[src/rtl/sccb_target.sv]
// SCCB/I2C write-only target: synchronises SCL/SDA, decodes START/STOP, matches DEV_ADDR and writes
// sub-address + data bytes into a local register file. Define SCCB_TARGET_ACK_EN to drive ACK low.
module sccb_target #(
  parameter logic [7:0] DEV_ADDR    = 8'h42,
  parameter int         SYNC_STAGES = 2,
  parameter int         REG_DEPTH   = 256
) (
  input  logic       clk,
  input  logic       resetn,
  input  logic       scl_i,
  input  logic       sda_i,
  output logic       sda_oe,
  output logic       wr_en_o,
  output logic [7:0] wr_addr_o,
  output logic [7:0] wr_data_o,
  input  logic [7:0] rd_addr_i,
  output logic [7:0] rd_data_o,
  output logic       busy_o,
  output logic       err_o
);

  localparam int AW = (REG_DEPTH > 1) ? $clog2(REG_DEPTH) : 1;
`ifdef SCCB_TARGET_ACK_EN
  localparam logic ACK_EN = 1'b1;
`else
  localparam logic ACK_EN = 1'b0;
`endif

  typedef enum logic [2:0] {
    IDLE, DEV_BYTE, DEV_ACK, SUB_BYTE, SUB_ACK, DATA_BYTE, DATA_ACK, IGNORE
  } state_t;

  logic [SYNC_STAGES-1:0] r_scl_sync, r_sda_sync;
  logic                   r_scl_d, r_sda_d;
  state_t                 r_state;
  logic [3:0]             r_bitcnt;
  logic [6:0]             r_shift;
  logic [7:0]             r_addr;
  logic [7:0]             r_mem [REG_DEPTH];

  logic w_scl, w_sda, w_scl_rise, w_scl_fall, w_start, w_stop, w_in_byte;
  logic [7:0]    w_byte;
  logic [AW-1:0] w_widx, w_ridx;

  assign w_scl      = r_scl_sync[SYNC_STAGES-1];
  assign w_sda      = r_sda_sync[SYNC_STAGES-1];
  assign w_scl_rise = w_scl & ~r_scl_d;
  assign w_scl_fall = ~w_scl & r_scl_d;
  assign w_start    = w_scl & r_scl_d & r_sda_d & ~w_sda;
  assign w_stop     = w_scl & r_scl_d & ~r_sda_d & w_sda;
  assign w_in_byte  = (r_state == DEV_BYTE) || (r_state == SUB_BYTE) || (r_state == DATA_BYTE);
  assign w_byte     = {r_shift, w_sda};
  assign w_widx     = AW'(wr_addr_o % REG_DEPTH);
  assign w_ridx     = AW'(rd_addr_i % REG_DEPTH);

  // Idle bus is high, so the synchronisers reset to 1 to avoid a false edge on release.
  always_ff @(posedge clk or negedge resetn) begin
    if (!resetn) begin
      r_scl_sync <= '1;
      r_sda_sync <= '1;
      r_scl_d    <= 1'b1;
      r_sda_d    <= 1'b1;
    end else begin
      r_scl_sync <= {r_scl_sync[SYNC_STAGES-2:0], scl_i};
      r_sda_sync <= {r_sda_sync[SYNC_STAGES-2:0], sda_i};
      r_scl_d    <= w_scl;
      r_sda_d    <= w_sda;
    end
  end

  always_ff @(posedge clk or negedge resetn) begin
    if (!resetn) begin
      r_state   <= IDLE;
      r_bitcnt  <= '0;
      r_shift   <= '0;
      r_addr    <= '0;
      sda_oe    <= 1'b0;
      wr_en_o   <= 1'b0;
      wr_addr_o <= '0;
      wr_data_o <= '0;
      busy_o    <= 1'b0;
      err_o     <= 1'b0;
    end else begin
      wr_en_o <= 1'b0;
      err_o   <= 1'b0;
      if (w_stop) begin
        r_state <= IDLE;
        busy_o  <= 1'b0;
        sda_oe  <= 1'b0;
        // The STOP's own SCL rise was counted as a bit, so 2..8 means 1..7 real bits.
        if (w_in_byte && r_bitcnt >= 4'd2) err_o <= 1'b1;
      end else if (w_start) begin
        r_state  <= DEV_BYTE;
        r_bitcnt <= '0;
        busy_o   <= 1'b1;
        sda_oe   <= 1'b0;
      end else if (w_scl_rise && w_in_byte && r_bitcnt < 4'd8) begin
        r_shift  <= w_byte[6:0];
        r_bitcnt <= r_bitcnt + 4'd1;
        if (r_bitcnt == 4'd7) begin
          case (r_state)
            DEV_BYTE: if (w_byte != DEV_ADDR) begin
              r_state <= IGNORE;
              err_o   <= 1'b1;
            end
            SUB_BYTE: r_addr <= w_byte;
            default: begin
              wr_en_o   <= 1'b1;
              wr_addr_o <= r_addr;
              wr_data_o <= w_byte;
              r_addr    <= r_addr + 8'd1;
            end
          endcase
        end
      end else if (w_scl_fall) begin
        case (r_state)
          DEV_BYTE:  if (r_bitcnt == 4'd8) begin r_state <= DEV_ACK;  sda_oe <= ACK_EN; end
          SUB_BYTE:  if (r_bitcnt == 4'd8) begin r_state <= SUB_ACK;  sda_oe <= ACK_EN; end
          DATA_BYTE: if (r_bitcnt == 4'd8) begin r_state <= DATA_ACK; sda_oe <= ACK_EN; end
          DEV_ACK:   begin r_state <= SUB_BYTE;  r_bitcnt <= '0; sda_oe <= 1'b0; end
          SUB_ACK:   begin r_state <= DATA_BYTE; r_bitcnt <= '0; sda_oe <= 1'b0; end
          DATA_ACK:  begin r_state <= DATA_BYTE; r_bitcnt <= '0; sda_oe <= 1'b0; end
          default: ;
        endcase
      end
    end
  end

  always_ff @(posedge clk) begin
    if (wr_en_o) r_mem[w_widx] <= wr_data_o;
  end

  always_ff @(posedge clk or negedge resetn) begin
    if (!resetn) rd_data_o <= '0;
    else         rd_data_o <= r_mem[w_ridx];
  end

endmodule

[config.mk]
export PLATFORM = asap7
export DESIGN_NAME = sccb_target
export DESIGN_NICKNAME = d
export VERILOG_FILES = /design/src/rtl/sccb_target.sv
export SDC_FILE = /design/constraint.sdc
export NUM_CORES = 2
export LEC_CHECK = 0
export ABC_AREA = 1
export BUFFER_PORTS_ARGS = -buffer_cell BUFx2_ASAP7_75t_R
export CAP_MARGIN = 20
export CELL_PAD_IN_SITES_DETAIL_PLACEMENT = 1
export CELL_PAD_IN_SITES_GLOBAL_PLACEMENT = 2
export CORE_ASPECT_RATIO = 0.5
export CORE_UTILIZATION = 45
export CORNER = WC
export DETAILED_ROUTE_END_ITERATION = 8
export GPL_TIMING_DRIVEN = 0
export PLACE_DENSITY = 0.81
export SLEW_MARGIN = 0
export SYNTH_ARGS = -nofsm -noshare
export SYNTH_HDL_FRONTEND = slang
export SYNTH_SLANG_ARGS = --single-unit
[constraint.sdc]
# times in ps, capacitances in fF
create_clock -name clk -period 1080 [get_ports clk]
set_input_delay 108 -clock clk [delete_from_list [all_inputs] [get_ports clk]]
set_output_delay 108 -clock clk [all_outputs]
set_load 1 [all_outputs]
==> results.py <==
metrics = {
    "run_status": {
        "outcome": "complete, but fails checks",
        "failed_checks": "max-slew violations",
    },
    "clock_network": {
        "clock_sink_count": 2103,
        "insertion_delay_ps": 169,
        "cts.hold.buffers_added": 13,
        "tritoncts": "built",
        "clkSlewWorstSetupHoldPaths_ps": 25,
        "cts.root.buffer_cell": "BUFx16f_ASAP7_75t_R",
        "htree_levels": 3,
        "cts.repair.resized": 0,
        "cts_buffers": 107,
        "postCtsSetupBuffers": 0,
        "clk_path_buf_depth": 3,
    },
    "routing": {
        "detail_route.wirelength.m2_um": 25830,
        "drt_drc_violations_left": 0,
        "totalWireLength_um": 87740,
        "initialDrtViolationCount": 3099,
        "detailroute.wirelength.m3_um": 33610,
        "wl_per_cell_um": 6.769,
        "routed_via_density": 10.62,
        "drt-pass1-iter-count": 6,
        "total_m4_wirelength_after_detailed_routing_um": 22900,
        "vias": 137600,
        "antenna_violating_nets_post_route": 0,
    },
    "floorplanning": {
        "design.portCount": 40,
        "die_w_um": 84.93,
        "row_count": 153,
        "fp.coreArea_mm2": 0.003424,
        "floorplan.initialDensity_pct": 45.19,
        "floorplan.die_area_mm2": 0.003691,
        "die_y_um": 43.46,
    },
    "logic_synthesis": {
        "netlist-cell-type-count": 44,
        "async_flop_share_pct": 2.615,
        "synth.area.top_cells": "DFFHQNx1_ASAP7_75t_R 39%, NOR2x1_ASAP7_75t_R 11%, AO21x1_ASAP7_75t_R 9.5%",
        "synth_most_common_cell": "DFFHQNx1_ASAP7_75t_R",
        "synth_sequential_area_ratio_pct": 39.94,
        "yosys_warnings": 1,
        "yosysTopAreaCell": "DFFHQNx1_ASAP7_75t_R",
        "synth_cells": 12130,
        "synthesized_flop_and_latch_total": 2103,
        "postSynth.topFlopCell": "DFFHQNx1_ASAP7_75t_R",
        "synth.top_cells.by_count": "2,048 x DFFHQNx1_ASAP7_75t_R, 1,877 x NOR2x1_ASAP7_75t_R, 1,673 x AO21x1_ASAP7_75t_R",
        "synth_largest_type_area_fraction_pct": 38.60,
        "synthesis.area_mm2": 0.001547,
        "synthesis.area_per_instance_um2": 0.1276,
    },
    "cells_and_area": {
        "multi_input_comb_area_um2": 794.4,
        "final_net_count": 12350,
        "insertedDiodeCount": 0,
        "area_delta_synth_final_pct": 5.400,
        "drive_above_1_share_pct": 22.51,
        "number_of_filler_instances_in_the_final_layout": 22290,
        "seqCellArea_um2": 618.0,
    },
    "power": {
        "power.density_cell_area_mw_per_mm2": 2453,
        "finalPower_uw": 4001,
        "vdd_drop_max_uv": 1804,
        "leakage_uw": 20.84,
    },
    "timing": {
        "fin_tns_setup_ps": 0,
        "timing_hold_violations_final": 0,
        "rsz_0062_raised_after_global_routing": "no",
        "report.final.slew_viol_count": 18,
        "finalClockSkew_ps": 24.06,
        "max_slew.worst_pin.slew_ps": 343.6,
        "period_minus_slack_ps": 948.1,
        "maxSlewHeadroom_pct": -7.380,
        "finalSetupViolCount": 0,
        "achievable-frequency_mhz": 1055,
        "hold-worst-slack_ps": 43.74,
        "timing.final.crit_share_pct": 87.78,
    },
    "critical_path": {
        "timing.critical_path.slowest_stage_cell": "INVx1_ASAP7_75t_R",
        "arrival_ps": 840,
        "timing.critical_path.cells": "BUFx2 -> INVx1 -> BUFx2 -> BUFx2 -> BUFx2",
        "timing.critical_path.max_delay_family": "buffers and inverters",
        "worst-setup-path-type": "register to primary output",
        "timing.critical_path.mode_cell": "BUFx2_ASAP7_75t_R",
        "critPathLaunchType": "register",
        "critical_path_peak_fanout": 10,
        "crit_path_buf_inv_count": 5,
        "cp_data_required_time_ps": 972,
        "crit_path_end_kind": "primary output",
        "critPathMaxStageDelay_ps": 173,
    },
    "global_route": {
        "grt_pass1_vias": 100800,
        "pin_count_of_the_biggest_net_entering_global_routing": 28,
        "grt_pass1_wl_um": 105600,
        "global_route.usage.total_pct": 27.25,
        "grt_overflow_total": 0,
    },
    "placed_design": {
        "place.detailed.hpwl_um": 60490,
        "port-buffer-count": 31,
        "gp_congestion": 0.7637,
    },
    "worst_hold_path": {
        "hp-class": "input pin to async pin",
    },
    "job": {
        "cap_violations": 0,
    },
}
## worst paths after layout
check / end / start / cells after the start / slack, ps
worst min-delay path: r_addr[0]$_DFFE_PN0P_ / resetn / 5 / 44
max in group asynchronous: rd_data_o[5]$_DFF_PN0_ / resetn / 6 / 910
worst min register to register: r_sda_sync[1]$_DFF_PN1_ / r_sda_sync[0]$_DFF_PN1_ / 1 / 68
worst max register to register: r_mem[208][2]$_DFFE_PP_ / wr_data_o[2]$_DFFE_PN0P_ / 5 / 324
worst max-delay path: wr_data_o[6] / wr_data_o[6]$_DFFE_PN0P_ / 5 / 132
min in group clk: rd_data_o[3]$_DFF_PN0_ / rd_addr_i[7] / 4 / 45
## power by group
group | internal (uW) | total (uW) | switching, uW
Combinational | 131 | 510 | 366
Sequential | 1810 | 1820 | 6.59
Clock | 965 | 1670 | 706
Total | 2900 | 4000 | 1080
## state kept, by name, indices dropped and copies added, names as in the netlist, 2 cells and up
register / cells
wr_data_o: 8
r_addr: 8
r_state: 3
wr_addr_o: 8
r_bitcnt: 4
rd_data_o: 8
r_mem: 2048
r_scl_sync: 2
r_sda_sync: 2
r_shift: 7
## cells by family (layout without fill, tap and decap cells)
logic type	after synthesis	after routing	synth area share [%]
AO/OA/AOI/OAI	4502	4502	30.19
AND/OR/NAND/NOR	3581	3581	21.14
flip-flops	2103	2103	39.94
buffers and inverters	1937	2180	8.708
other	2	56	0.005654
XOR/XNOR	1	1	0.01037
## cell usage in the layout (no fill, tap or decap), types with 3 or more instances in the layout
master,n
INVx2_ASAP7_75t_R,17
NOR2x2_ASAP7_75t_R,49
BUFx3_ASAP7_75t_R,313
INVx5_ASAP7_75t_R,9
BUFx4_ASAP7_75t_R,36
AO32x1_ASAP7_75t_R,3
BUFx4f_ASAP7_75t_R,51
AND3x2_ASAP7_75t_R,3
DFFASRHQNx1_ASAP7_75t_R,55
AND4x1_ASAP7_75t_R,5
NAND2x2_ASAP7_75t_R,162
DFFHQNx1_ASAP7_75t_R,2048
OR2x2_ASAP7_75t_R,41
BUFx10_ASAP7_75t_R,18
INVx3_ASAP7_75t_R,21
AOI211x1_ASAP7_75t_R,131
AO21x1_ASAP7_75t_R,1673
NOR2x1_ASAP7_75t_R,1877
OAI22x1_ASAP7_75t_R,11
INVx1_ASAP7_75t_R,927
AOI22x1_ASAP7_75t_R,6
OA21x2_ASAP7_75t_R,1175
TIEHIx1_ASAP7_75t_R,55
BUFx12f_ASAP7_75t_R,38
OAI21x1_ASAP7_75t_R,846
INVx4_ASAP7_75t_R,3
BUFx2_ASAP7_75t_R,523
AND3x1_ASAP7_75t_R,26
OR3x1_ASAP7_75t_R,4
AO21x2_ASAP7_75t_R,20
AND2x4_ASAP7_75t_R,11
AND2x2_ASAP7_75t_R,79
BUFx6f_ASAP7_75t_R,76
AOI21x1_ASAP7_75t_R,636
BUFx5_ASAP7_75t_R,20
NAND2x1_ASAP7_75t_R,1312
BUFx24_ASAP7_75t_R,118
NAND3x1_ASAP7_75t_R,7
## tightest hold or removal path, cell delays in order
cell	delay (ps)
BUFx2_ASAP7_75t_R	19
BUFx2_ASAP7_75t_R	23
BUFx2_ASAP7_75t_R	23
BUFx3_ASAP7_75t_R	22
BUFx2_ASAP7_75t_R	67
## metrics by stage
stage	util (%)	cells	instance area (um2)	setup WS, ps
2_1_floorplan	-	12180	1550	611.6
3_3_place_gp	45.78	12750	1568	277.0
3_5_place_dp	45.80	12750	1568	275.4
4_1_cts	47.63	12960	1631	168.2
5_1_grt	47.63	12960	1631	163.2
6_report	47.63	12960	1631	131.9
## layer usage
| layer | share of wire, % | GRT usage [%] |
|---|---|---|
| M2 | 29 | 54.13 |
| M3 | 38 | 44.57 |
| M4 | 26 | 29.62 |
| M5 | 5.0 | 7.800 |
| M6 | 1.1 | 1.202 |
| M7 | 0.024 | 0 |
## cell type report
| class | instances | share of cell area (%) |
|---|---|---|
| repair buffers | 46 | 0.2333 |
| flip-flops and latches | 2103 | 37.90 |
| clock buffers | 167 | 3.593 |
| plain buffers | 984 | 5.666 |
| multi-input cells | 8084 | 48.71 |
| inverters | 953 | 2.596 |
| tie cells | 56 | 0.1502 |
| clock inverters | 30 | 0.1904 |
| well taps | 538 | 0.9620 |
(Power assumes the default switching activity.)
